$ cat config.mk
export PLATFORM = asap7
export DESIGN_NAME = fp_norm_round
export DESIGN_NICKNAME = d
export VERILOG_FILES = /design/src/rtl/fp32_pkg.sv /design/src/rtl/fp_round_rne.sv /design/src/rtl/fp_norm_round.sv
export SDC_FILE = /design/constraint.sdc
export NUM_CORES = 1
export LEC_CHECK = 0
export ABC_AREA = 1
export BUFFER_PORTS_ARGS = -buffer_cell BUFx2_ASAP7_75t_R
export CORE_MARGIN = 1
export CORE_UTILIZATION = 45
export CORNER = WC
export CTS_BUF_LIST = BUFx16f_ASAP7_75t_R
export DETAILED_ROUTE_END_ITERATION = 8
export PLACE_DENSITY = 0.64
export SLEW_MARGIN = 20
export SYNTH_ARGS = -nofsm -noshare
export SYNTH_HDL_FRONTEND = slang
export SYNTH_SLANG_ARGS = --single-unit
export TNS_END_PERCENT = 10
$ cat constraint.sdc
# times in ps, capacitances in fF
create_clock -name clk -period 760 [get_ports clk]
set_input_delay 76 -clock clk [delete_from_list [all_inputs] [get_ports clk]]
set_output_delay 76 -clock clk [all_outputs]
set_load 1 [all_outputs]
$ cat src/rtl/fp32_pkg.sv
// Shared binary32 constants and the stage-1 payload type for the post-add
// normalizer/rounder datapath.
package fp32_pkg;

  localparam int unsigned EXP_W   = 8;
  localparam int unsigned FRAC_W  = 23;
  localparam int unsigned MANT_W  = 27;
  localparam int unsigned BIAS    = 127;
  localparam int unsigned EXP_MAX = 255;

  // Internal exponent is two's complement so post-shift underflow is visible.
  localparam int unsigned EXP10_W = 10;
  localparam int unsigned SHAMT_W = 5;

  // Normalized beat held between shift/adjust and round/pack.
  typedef struct packed {
    logic               sign;
    logic [EXP10_W-1:0] exp10;   // signed value, stored as raw bits
    logic [MANT_W-1:0]  mant27;  // [26] hidden, [25:3] frac, [2] G, [1] R, [0] S
    logic               is_zero;
  } s1_payload_t;

endpackage

$ cat src/rtl/fp_round_rne.sv
// Combinational round-to-nearest-even and binary32 pack.
// Ports:
//   sign, exp10 (signed biased exponent), mant (normalized 27-bit G/R/S mantissa),
//   is_zero (exact zero) -> result_c (packed binary32).
// Macro FP_NORM_DENORM_EN: defined = gradual underflow, undefined = flush to zero.
module fp_round_rne
  import fp32_pkg::*;
(
  input  logic               sign,
  input  logic [EXP10_W-1:0] exp10,
  input  logic [MANT_W-1:0]  mant,
  input  logic               is_zero,
  output logic [31:0]        result_c
);

  logic signed [EXP10_W-1:0] exp_s;
  logic signed [EXP10_W-1:0] exp_r;
  logic                      denorm;
  logic [MANT_W-1:0]         mant_r;
  logic                      round_up;
  logic [FRAC_W+1:0]         sig;

  assign exp_s  = $signed(exp10);
  // Underflow is judged on the pre-rounding exponent.
  assign denorm = (exp_s <= 10'sd0);

`ifdef FP_NORM_DENORM_EN
  logic signed [EXP10_W-1:0] dist;
  logic [SHAMT_W-1:0]        shift;
  logic [MANT_W-1:0]         lost_mask;

  // Denormalize: shift right by (1 - exp), folding lost bits into sticky.
  always_comb begin
    dist      = 10'sd1 - exp_s;
    shift     = '0;
    lost_mask = '0;
    mant_r    = mant;
    if (denorm) begin
      shift     = (dist > 10'sd27) ? 5'd27 : dist[SHAMT_W-1:0];
      lost_mask = MANT_W'((28'd1 << shift) - 28'd1);
      mant_r    = mant >> shift;
      mant_r[0] = mant_r[0] | (|(mant & lost_mask));
    end
  end
`else
  logic sig_hidden_unused;

  assign mant_r            = mant;
  assign sig_hidden_unused = sig[FRAC_W];
`endif

  // RNE: round up on G unless it is an exact tie with an even LSB.
  assign round_up = mant_r[2] & (mant_r[1] | mant_r[0] | mant_r[3]);
  assign sig      = {1'b0, mant_r[MANT_W-1:3]} + (FRAC_W+2)'(round_up);
  // A carry out of the 24-bit significand leaves sig = 1.0 and bumps exponent.
  assign exp_r    = exp_s + $signed({{(EXP10_W-1){1'b0}}, sig[FRAC_W+1]});

  // Pack with priority: exact zero, underflow, overflow to Inf, normal.
  always_comb begin
    result_c = '0;
    if (is_zero) begin
      result_c = '0;
    end else if (denorm) begin
`ifdef FP_NORM_DENORM_EN
      // sig[23] set after rounding means the value reached the smallest normal.
      result_c = {sign, 7'd0, sig[FRAC_W:0]};
`else
      result_c = {sign, 31'd0};
`endif
    end else if (exp_r >= $signed(EXP10_W'(EXP_MAX))) begin
      result_c = {sign, EXP_W'(EXP_MAX), 23'd0};
    end else begin
      result_c = {sign, exp_r[EXP_W-1:0], sig[FRAC_W-1:0]};
    end
  end

endmodule

$ cat src/rtl/fp_norm_round.sv
// Post-add normalizer and rounder: two-stage valid/ready pipeline that shifts
// the raw adder magnitude, adjusts the exponent, rounds RNE and packs binary32.
// Ports:
//   clk, rst (sync, active-high)
//   in_valid/in_ready, in_sign, in_exp, in_cout, in_mant, in_shamt, in_zero
//   out_valid/out_ready, out_result
// Macro FP_NORM_DENORM_EN (in fp_round_rne) selects gradual underflow.
module fp_norm_round
  import fp32_pkg::*;
(
  input  logic               clk,
  input  logic               rst,
  input  logic               in_valid,
  output logic               in_ready,
  input  logic               in_sign,
  input  logic [EXP_W-1:0]   in_exp,
  input  logic               in_cout,
  input  logic [MANT_W-1:0]  in_mant,
  input  logic [SHAMT_W-1:0] in_shamt,
  input  logic               in_zero,
  output logic               out_valid,
  input  logic               out_ready,
  output logic [31:0]        out_result
);

  s1_payload_t s1_d;
  s1_payload_t s1_q;
  logic        s1_valid;
  logic        s1_advance;
  logic        s2_open;
  logic [31:0] rnd_result_c;

  // Shift/adjust: carry-out takes a 1-bit right shift, else normalize left.
  always_comb begin
    s1_d      = '0;
    s1_d.sign = in_sign;
    if (in_cout) begin
      s1_d.mant27 = {1'b1, in_mant[MANT_W-1:2], in_mant[1] | in_mant[0]};
      s1_d.exp10  = EXP10_W'(in_exp) + 10'd1;
    end else begin
      s1_d.mant27 = in_mant << in_shamt;
      s1_d.exp10  = EXP10_W'(in_exp) - EXP10_W'(in_shamt);
    end
    s1_d.is_zero = in_zero & ~in_cout;
  end

  // Handshake: each stage advances when the next is empty or draining.
  assign s2_open    = ~out_valid | out_ready;
  assign s1_advance = s1_valid & s2_open;
  assign in_ready   = ~s1_valid | s1_advance;

  fp_round_rne u_round (
    .sign     (s1_q.sign),
    .exp10    (s1_q.exp10),
    .mant     (s1_q.mant27),
    .is_zero  (s1_q.is_zero),
    .result_c (rnd_result_c)
  );

  // Pipeline registers; payloads only load with a valid beat so a stalled
  // result stays stable.
  always_ff @(posedge clk) begin
    if (rst) begin
      s1_valid   <= 1'b0;
      s1_q       <= '0;
      out_valid  <= 1'b0;
      out_result <= '0;
    end else begin
      if (in_ready) begin
        s1_valid <= in_valid;
        if (in_valid) s1_q <= s1_d;
      end
      if (s2_open) begin
        out_valid <= s1_valid;
        if (s1_valid) out_result <= rnd_result_c;
      end
    end
  end

endmodule
### Word level (Yosys, flattened, before mapping)

Cells that the tools add are included.
W data, S select, Z words.

* latch bits: 0
* memories: 0
* word-level logic and storage cells: 31
* output and inout port bits: 34
* memory bits (writable): 0
* register bits after elaboration: 73
* bits in read-only memories: 0
* input bits: 47

* muxes and demuxes: 4
* bitwise logic cells: 11
* $lt $le $gt $ge: 2
* multipliers: 0
* add/subtract/negate cells: 4
* shift-type cells: 1
* divide/modulo/power cells: 0
* reductions and logical operators: 2
* equal/unequal tests: 0

Operators by type and width (count)
* $mux W31: 2
* $mux W37: 1
* $mux W32: 1
* $shl A27 B5 Y27: 1
* $add A24 B1 Y25: 1
* $add A10 B2 Y10: 1
* $ge A10 B9 Y1 const B: 1
* $le A10 B1 Y1 const B: 1
* $add A8 B1 Y9 const B: 1
* $sub A8 B5 Y9: 1
* $or A1 B1 Y1: 5
* $reduce_and A2 Y1: 2
* $and A1 B1 Y1: 3
* $not A1 Y1: 3

### Longest topological paths before layout

Gate-level depths: netlist (run 1).

* word-level depth: 9
* mapped depth: 14
* mapped depth without buffers: 13

### Modules after synthesis

Synthesis (run 1) repeated with hierarchy kept, for this count alone.

* cells, all modules: 934
* area, all modules: 103.285 µm²

By module, submodules not included
* fp_norm_round: area each 83.952 µm², instances 1, seq. area each 21.287 µm², cells each 740
* fp_round_rne: area each 19.333 µm², instances 1, seq. area each 0.000 µm², cells each 194

### Worst setup path after synthesis (run 1)

Ideal clock, no wire load.

* path type: input -> register
* start point: input port in_shamt[0]
* end point: register s1_q[35] (netlist name)
* required time: 731.6 ps
* setup slack: 161.1 ps
* library setup time: 28.4 ps
* path buffers: 2
* data arrival time: 570.5 ps
* cell stages on the path: 13
* path through: BUFx2 INVx1 BUFx2 NOR2x1 FAx1 INVx1 FAx1 NAND3x1 AO22x1 AND3x1 AO21x1 XOR2x2 OA21x2

* word-level cells in the longest chain between the ends: 2

Ends and longest elaborated chain
* start: declaration: line fp_norm_round.sv:19 `input logic [SHAMT_W-1:0] in_shamt,`
* $sub A8 B5 Y9: line fp_norm_round.sv:42 `s1_d.exp10 = EXP10_W'(in_exp) - EXP10_W'(in_shamt);`
* $mux W37: line fp_norm_round.sv:37 `if (in_cout) begin`
* end signal: assignment: line fp_norm_round.sv:65 `s1_q <= '0;`
* end signal: assignment: line fp_norm_round.sv:71 `if (in_valid) s1_q <= s1_d;`
* end: declaration: line fp_norm_round.sv:27 `s1_payload_t s1_q;`

No other way between the ends.
A chain may end at the register's enable or synchronous reset.

### Worst setup path in the final report (run 1)

* start point: register s1_q[3] (netlist name)
* end point: register out_result[16]

* word-level cells in the longest chain between the ends: 7

Ends and longest elaborated chain
* $and A1 B1 Y1 *: line fp_round_rne.sv:53 `assign round_up = mant_r[2] & (mant_r[1] | mant_r[0] | mant_r[3]);`
* $add A24 B1 Y25 *: line fp_round_rne.sv:54 `assign sig = {1'b0, mant_r[MANT_W-1:3]} + (FRAC_W+2)'(round_up);`
* $add A10 B2 Y10: line fp_round_rne.sv:56 `assign exp_r = exp_s + $signed({{(EXP10_W-1){1'b0}}, sig[FRAC_W+1]});`
* $ge A10 B9 Y1: line fp_round_rne.sv:70 `end else if (exp_r >= $signed(EXP10_W'(EXP_MAX))) begin`
* $mux W31 *: line fp_round_rne.sv:70
* $mux W31 *: line fp_round_rne.sv:63 `end else if (denorm) begin`
* $mux W32 *: line fp_round_rne.sv:61 `if (is_zero) begin`
* end signal: assignment: line fp_norm_round.sv:75 `if (s1_valid) out_result <= rnd_result_c;`
* end: declaration: line fp_norm_round.sv:23 `output logic [31:0] out_result`

Every way passes the cells marked *; elsewhere a longest branch is shown, timed or not.

==> results of run 1 <==
## stage by stage
step           power, µW  cell area, µm²  setup WS [ps]  instances  hold WS [ps]
2_1_floorplan      161.6           87.80          161.1        785         87.30
3_3_place_gp       172.6           93.71          136.0        928         90.94
3_5_place_dp       173.2           93.71          117.3        928         91.29
4_1_cts            276.4           97.04          112.3        944         47.70
5_1_grt            283.7           97.04          86.26        944         47.02
6_report           275.6           97.04          116.1        944         50.26
## registers in the layout, indices dropped and copies added, names as in the netlist
signal      count
s1_q           39
out_valid       1
s1_valid        1
out_result     32
## kinds of logic (layout without fill, tap and decap cells)
logic type,after synthesis,after routing
AOI/OAI and AO/OA,269,269
and+or+nand+nor,256,256
buffers and inverters,161,218
DFF,73,73
xor gates and xnor gates,24,24
adders and majority gates,2,2
## layout make-up
type / count / area (µm²)
clock buffer: 9 / 2.887
fill: 1071 / 94.80
clock inverter: 7 / 0.4520
sequential: 73 / 21.29
multi-input combinational: 551 / 57.69
timing repair buffer: 94 / 6.984
tap: 102 / 2.974
inverter: 108 / 4.768
## routing by layer
layer | wire length, µm | track usage [%] | share of wire (%)
M3 | 907 | 17.79 | 49
M4 | 133 | 2.057 | 7.2
M6 | 0 | 0 | 0
M5 | 50 | 2.339 | 2.7
M7 | 0 | 0 | 0
M2 | 746 | 20.53 | 41
## worst max-delay path, stage by stage (launching register included)
cell and delay, ps:
DFFHQNx1 101, NOR2x2 44, NAND2x2 44, NOR2x2 40
NAND2x2 38, NOR3x2 38, NAND3x1 36, OR2x2 44
XOR2x1 44, INVx2 19, AOI21x1 18, BUFx3 84
NAND2x1 31, AOI21x1 23
## worst paths after layout
path	from	depth (start not counted)	slack, ps	end
hold / removal	in_sign	2	50	s1_q[38]$_SDFFE_PP0P_
setup reg to reg	s1_q[3]$_SDFFE_PP0P_	13	116	out_result[16]$_SDFFE_PP0P_
setup / recovery	s1_q[3]$_SDFFE_PP0P_	13	116	out_result[16]$_SDFFE_PP0P_
hold reg to reg	s1_q[1]$_SDFFE_PP0P_	1	93	s1_q[1]$_SDFFE_PP0P_
## cell usage after synthesis, drive strengths merged (2+ instances only)
library cell and instances:
AOI221 21, BUF 53, OR3 8, OA211 9, NAND3 8, AO21 105
OA21 48, NOR2 87, INV 108, AND2 34, DFFHQN 73, AO22 3
AO221 3, NAND2 93, NOR3 2, AOI211 2, XNOR2 6, XOR2 18
OR4 2, AND3 17, AND4 4, AOI21 62, OAI21 15, FA 2
## power by group
group	internal (µW)	switching, µW
sequential	96.7	5.11
clock	65.6	38.8
combinational	30.6	37.6
total	193	81.5
==> impl_metrics.tcl, run 1 <==
set metrics [dict create \
    synth-compound-area-share_pct 33.86 \
    arrival_ps 680 \
    overflow 0 \
    dpl.hpwl_um 1512 \
    hold_viol 0 \
    fin_skew_ps 5.463 \
    post-synth-top-area-fraction_pct 24.24 \
    grt.total_usage_pct 8.817 \
    synth_comb_area_leader "compound AO/OA/AOI/OAI gates" \
    cts_sinks 73 \
    path_clk_slew_ps 15 \
    clk_path_buf_depth 2 \
    post_drt_via_cell_ratio 6.936 \
    maxCapViolations 0 \
    gp_congestion 0.5481 \
    start_kind "flip-flop" \
    cts_buffers 9 \
    drtAntennaViolNets 0 \
    drc_errors 0 \
    drive_gt1_share_pct 27.91 \
    synth.area.top_cells "DFFHQNx1 (24%), AO21x1 (10%), NAND2x1 (8.9%)" \
    drv_slew 0 \
    cts_root_buf "BUFx16f" \
    synth-simple-area-share_pct 26.98 \
    diodes 0 \
    area_growth_pct 10.53 \
    critPathKind "reg -> reg" \
    synth-xor-area-share_pct 4.401 \
    layout_common_cells "INVx1 (105), AO21x1 (105), NAND2x1 (89), BUFx2 (89), NOR2x1 (85)" \
    dr.pass1.iters 3 \
    routedWlPerCell_um 1.946 \
    max_freq_ghz 1.553 \
    powerDensity_nw_per_um2 2840 \
    syn-num-nets 834 \
    hp-class "in -> reg" \
    die_w_um 15.97 \
    ys_ff_latch 73 \
    synth-adder-area-share_pct 0.4650 \
    peakVddDrop_mv 1.259 \
    pin_count 81 \
    htree_num_levels 3 \
    cts-hold-fix-buffers 0 \
    cts_resized 0 \
    end_kind "flip-flop" \
    num_vias 6548 \
    period_share_pct 84.72 \
    seq_area_frac_synth_pct 24.24 \
    synth_area_um2 87.80 \
    wl_um 1837 \
    required_ps 796 \
    clk_latency_ps 66 \
    grt_pass1_wl_um 2977 \
    final_util_pct 50.59 \
    setup_viol 0 \
    syn_area_per_cell_um2 0.1118 \
    cts_tree "done" \
    coreArea_um2 191.8 \
    synth_cell_types 32 \
    num_rows 51 \
    synth_async_sr_flop_share_pct 0 \
    slew-limit-headroom_pct 24.56 \
    fin_nets 886 \
    power_leakage_uw 1.093 \
    syn-instance-count 785 \
    rsz0062_at_grt "no" \
    synth_top_flop_cell "DFFHQNx1" \
    grt_pass1_vias 6006 \
    die_h_um 15.97 \
    drtIter0Drc 129 \
    fin_setup_tns_ps 0 \
    grt_max_degree 45 \
    crit_fanout 23 \
    start_util_pct 45.77 \
    synth_top_cell_by_area "DFFHQNx1" \
    tightestPinTransition_ps 241.4 \
    die_area_um2 255.0 \
    cts_setup_buffers 0 \
    portBuffers 80 \
    ys_warn_count 1 \
    outcome "finished clean" \
    period_needed_ps 643.9 \
]
(Power assumes the default switching activity.)
==> run 2, diff against run 1 <==
==> constraint.sdc (replaced) <==
# times in ps, capacitances in fF
create_clock -name clk -period 625 [get_ports clk]
set_input_delay 62.5 -clock clk [delete_from_list [all_inputs] [get_ports clk]]
set_output_delay 62.5 -clock clk [all_outputs]
set_load 1 [all_outputs]
==> run 2 against run 1 <==
Effect of this change: routed wire length up 2.0%; count of clock-buffer cells in the layout grew 4; via count down 0.26%; flip-flop and latch count is the same; largest cell class unchanged; largest power group unchanged; highest routed layer unchanged.
==> impl_metrics.tcl, run 2 (synthesized netlist as in run 1, its figures left out) <==
set metrics [dict create \
    required_ps 662 \
    cts-hold-fix-buffers 0 \
    dr.pass1.iters 4 \
    tightestPinTransition_ps 231.5 \
    drtIter0Drc 83 \
    power_leakage_uw 1.133 \
    slowest_stage "DFFHQNx1" \
    powerDensity_nw_per_um2 3751 \
    reg2reg_slack_ps 39 \
    pin_count 81 \
    min_path_cells 2 \
    worst_slack_ps 38.85 \
    rsz0062_at_grt "no" \
    die_w_um 15.97 \
    wl_um 1874 \
    drv_slew 0 \
    final_util_pct 51.58 \
    fill_cells 1042 \
    cts_tree "done" \
    reg.largest.list "s1_q x39, out_result x32" \
    period_needed_ps 586.2 \
    fin_setup_tns_ps 0 \
    start_util_pct 45.77 \
    r2r_cells 13 \
    coreArea_um2 191.8 \
    slew-limit-headroom_pct 27.64 \
    cts_sinks 73 \
    power_uw 371.2 \
    area_growth_pct 12.70 \
    instances_no_fill 955 \
    arrival_ps 623 \
    end_kind "flip-flop" \
    gp_congestion 0.5855 \
    drive_gt1_share_pct 28.84 \
    crit_fanout 23 \
    portBuffers 80 \
    die_h_um 15.97 \
    cts_buffers 9 \
    place_ws_ps 23.89 \
    maxCapViolations 0 \
    hp-class "in -> reg" \
    layout_common_cells "INVx1 (105), AO21x1 (105), BUFx2 (100), NAND2x1 (89), NOR2x1 (85)" \
    hold_viol 0 \
    grt_pass1_vias 6328 \
    peakVddDrop_mv 1.795 \
    grt_pass1_wl_um 3040 \
    placedCellCount 937 \
    post_drt_via_cell_ratio 6.839 \
    max_freq_ghz 1.706 \
    htree_num_levels 3 \
    setup_viol 0 \
    dpl.hpwl_um 1548 \
    largest_reg_flops 39 \
    num_vias 6531 \
    period_share_pct 93.78 \
    seqCellArea_um2 21.29 \
    fin_skew_ps 5.866 \
    path_clk_slew_ps 17 \
    drtAntennaViolNets 0 \
    diodes 0 \
    grt_max_degree 45 \
    clk_path_buf_depth 2 \
    path_cells "NOR2x1, NAND2x2, NOR2x2, NAND2x2, NOR3x2, NAND3x1, OR2x2, XOR2x1, INVx2, AOI21x1, BUFx8, NAND2x1, AOI21x1" \
    outcome "finished clean" \
    clk_latency_ps 66 \
    start_kind "flip-flop" \
    drc_errors 0 \
    overflow 0 \
    regMostFlops "s1_q" \
    multi_input_area_um2 57.69 \
    fin_nets 897 \
    grt.total_usage_pct 8.946 \
    routedWlPerCell_um 1.962 \
    critPathKind "reg -> reg" \
    die_area_um2 255.0 \
    num_rows 51 \
    cpPeakStageDelay_ps 98 \
    cts_root_buf "BUFx16f" \
]
[run 2: changes by cell type in the layout (fill, tap and decap cells not counted)]
cell / before / now
BUFx16f: 9 / 13
BUFx2: 89 / 100
BUFx3: 4 / 3
BUFx5: 0 / 1
BUFx6f: 1 / 0
BUFx8: 0 / 1
INVx2: 7 / 5
INVx3: 3 / 0
INVx5: 0 / 1
[run 2: layout make-up]
cell class	count	share of cell area, %
clock buffers	13	4.214
clock inverters	3	0.2210
inverters	108	4.818
multi-input cells	551	58.30
flip-flops and latches	73	21.51
well taps	102	3.006
repair buffers	105	7.927
[run 2: what timing repair did]
item | CTS | global route
resized for setup | 0 | 1
endpoints found under the setup margin | 0 | 23
setup buffers | 0 | 2
[run 2: worst max-delay path: cells and delay by family, from the launching register on]
kind	cells	cell delay, ps
and+or+nand+nor	8	295
buffers and inverters	2	75
DFF	1	98
xor gates and xnor gates	1	44
AOI/OAI and AO/OA	2	38
[run 2: power by group]
part | internal (µW) | leakage (µW) | switching [µW] | total [µW]
sequential | 118 | 0.197 | 5.46 | 123
clock | 112 | 0.0951 | 49.8 | 162
combinational | 38.1 | 0.841 | 46.9 | 85.8
[run 2: path summary, 6_finish.rpt]
check                                           from                          end
worst min register to register  s1_q[1]$_SDFFE_PP0P_         s1_q[1]$_SDFFE_PP0P_
worst max register to register  s1_q[6]$_SDFFE_PP0P_  out_result[21]$_SDFFE_PP0P_
worst max-delay path            s1_q[6]$_SDFFE_PP0P_  out_result[21]$_SDFFE_PP0P_
worst min-delay path                         in_sign        s1_q[38]$_SDFFE_PP0P_
[run 2: per-layer routing]
layer  vias to the layer above  global-route usage, %  wire length, µm
M1                        2695                      -                -
M2                        3521                  20.54              743
M3                         266                  18.59              947
M4                          49                  2.011              138
M5                           0                  2.040               45
M6                           0                      0                0
M7                           -                      0                0
[run 2: per-stage QoR]
stage               hold slack (ps)  cell area (µm²)
floorplan                     79.20            87.80
global placement              91.72            94.39
detailed placement            90.91            94.39
CTS                           35.04            98.78
global route                  33.17            98.95
finish                        35.24            98.95
==> run 3, diff against run 2 <==
--- a/config.mk
+++ b/config.mk
@@ -12,6 +12,7 @@
 export CORNER = WC
 export CTS_BUF_LIST = BUFx16f_ASAP7_75t_R
 export DETAILED_ROUTE_END_ITERATION = 8
+export GPL_TIMING_DRIVEN = 0
 export PLACE_DENSITY = 0.64
 export SLEW_MARGIN = 20
 export SYNTH_ARGS = -nofsm -noshare
==> run 3 against run 2 <==
Effect of this change: first-iteration DRC count up 33%; highest routed layer unchanged; routed wire length is 4.7% higher; final cell count grew 3.5%.
==> impl_metrics.tcl, run 3 (synthesized netlist as in run 1, its figures left out) <==
set metrics [dict create \
    clk_path_buf_depth 2 \
    grt_pass1_vias 6164 \
    hold_path_end "s1_q[38]$_SDFFE_PP0P_" \
    required_ps 664 \
    drv_slew 0 \
    clkPwrFrac_pct 38.5 \
    fin_nets 931 \
    overflow 0 \
    num_vias 6623 \
    cpPeakStageDelay_ps 95 \
    die_area_um2 255.0 \
    drc_errors 0 \
    powerDensity_nw_per_um2 3432 \
    fin_skew_ps 4.923 \
    r2r_cells 14 \
    start_kind "flip-flop" \
    maxCapViolations 0 \
    seqCellArea_um2 21.29 \
    largest_reg_flops 39 \
    drtIter0Drc 110 \
    placedCellCount 964 \
    outcome "finished clean" \
    area_growth_pct 14.76 \
    place_area_um2 96.39 \
    pin_count 81 \
    clk_latency_ps 66 \
    instances_no_fill 988 \
    reg.largest.list "s1_q x39, out_result x32" \
    gp_congestion 0.6056 \
    num_rows 51 \
    hp-class "in -> reg" \
    period_share_pct 95.99 \
    htree_num_levels 3 \
    cts-hold-fix-buffers 0 \
    period_needed_ps 599.9 \
    dpl.hpwl_um 1646 \
    path_clk_slew_ps 16 \
    p_switching_uw 99.63 \
    multi_input_area_um2 57.75 \
    r2r-end "out_result[19]$_SDFFE_PP0P_" \
    tightestPinTransition_ps 166.9 \
    cts_tree "done" \
    setup_viol 0 \
    regMostFlops "s1_q" \
    end_kind "flip-flop" \
    coreArea_um2 191.8 \
    cts_sinks 73 \
    critPathKind "reg -> reg" \
    die_h_um 15.97 \
    slew-limit-headroom_pct 47.83 \
    final_area_um2 100.8 \
    peakVddDrop_mv 1.532 \
    fill_cells 1091 \
    die_w_um 15.97 \
    mostFrequentLayoutCell "BUFx2" \
    portBuffers 77 \
    wl_um 1963 \
    reg2reg_slack_ps 25 \
    drtAntennaViolNets 0 \
    slowest_stage "DFFHQNx1" \
    crit_family "simple AND/OR/NAND/NOR gates" \
    post_drt_via_cell_ratio 6.703 \
    p_seq_share_pct 35.6 \
    grt.total_usage_pct 9.366 \
    drive_gt1_share_pct 31.26 \
    cp_num_buf_inv 3 \
    cts_buffers 9 \
    start_util_pct 45.77 \
    arrival_ps 639 \
    worstHoldStart "in_sign" \
    path_cells "NOR2x1, NAND2x1, NOR2x2, NAND2x2, NOR3x2, NAND3x1, OR2x2, XOR2x1, INVx2, AOI21x1, BUFx3, BUFx6f, NAND2x1, AOI21x1" \
    max_freq_ghz 1.667 \
    grt_pass1_wl_um 3093 \
    place_ws_ps -12.13 \
    power_uw 345.8 \
    power_leakage_uw 1.160 \
    layout_common_cells "BUFx2 (132), INVx1 (108), AO21x1 (105), NAND2x1 (88), NOR2x1 (85)" \
    internal-power_uw 245.1 \
    routedWlPerCell_um 1.987 \
    comb_power_share_pct 25.9 \
    grt_max_degree 12 \
    reg2reg_from "s1_q[8]$_SDFFE_PP0P_" \
    crit_fanout 5 \
    worst_slack_ps 25.05 \
    cts_root_buf "BUFx16f" \
    hold_viol 0 \
    diodes 0 \
    p_sw_share_pct 28.81 \
    dr.pass1.iters 4 \
    min_path_cells 2 \
]
==> run 3: cell count changes in the layout (fill, tap and decap cells not counted) <==
cell,before,now
BUFx16f,13,10
BUFx8,1,0
INVx5,1,0
BUFx6f,0,5
NAND2x1,89,88
NAND2x2,4,5
BUFx5,1,0
BUFx2,100,132
INVx1,105,108
BUFx3,3,2
==> run 3: area by class of cell <==
| type | instances | area share (%) |
|---|---|---|
| buffer | 53 | 4.052 |
| clock buffer | 10 | 3.183 |
| clock inverter | 5 | 0.2749 |
| inverter | 108 | 4.703 |
| multi-input combinational | 551 | 57.31 |
| sequential | 73 | 21.13 |
| tap | 102 | 2.952 |
| timing repair buffer | 86 | 6.396 |
==> run 3: through the flow <==
step,setup TNS [ps],util [%],hold WS (ps)
detailed placement,-183.4,50.24,96.00
CTS,0,52.17,34.60
finish,0,52.52,36.91
global placement,-192.2,50.24,95.57
global route,-1.100,52.52,35.97
floorplan,0,-,79.20
==> run 3: what timing repair did <==
item / CTS / global route
setup buffers: 3 / 4
gates resized for setup: 0 / 4
endpoints found under the setup margin: 20 / 22
pin swaps: 1 / 1
gates cloned: 0 / 2
==> run 3: worst max path at each step <==
stage / startpoint / endpoint / slack (ps) / depth (start not counted)
floorplan: in_shamt[0] / s1_q[35]$_SDFFE_PP0P_ / 40 / 13
global placement: s1_q[7]$_SDFFE_PP0P_ / out_result[22]$_SDFFE_PP0P_ / -13 / 13
detailed placement: s1_q[3]$_SDFFE_PP0P_ / out_result[22]$_SDFFE_PP0P_ / -12 / 13
CTS: s1_q[4]$_SDFFE_PP0P_ / out_result[13]$_SDFFE_PP0P_ / 2 / 13
global route: s1_q[8]$_SDFFE_PP0P_ / out_result[21]$_SDFFE_PP0P_ / -1 / 14
finish: s1_q[8]$_SDFFE_PP0P_ / out_result[19]$_SDFFE_PP0P_ / 25 / 14
==> run 3: power groups by stage <==
stage	combinational, µW	sequential (µW)	clock [µW]
3_3_place_gp	87.6	126	0
5_1_grt	94.2	124	138
4_1_cts	88.3	123	134
2_1_floorplan	71.1	125	0
6_report	89.7	123	133
3_5_place_dp	87.6	126	0
==> run 3: per-layer routing <==
layer	share of wire [%]	track usage (%)	vias to the layer above	wire length (µm)
M1	-	-	2762	-
M2	41	21.57	3495	808
M3	48	18.89	298	949
M4	6.9	2.268	68	135
M5	3.6	2.700	0	71
M6	0	0	0	0
M7	0	0	-	0
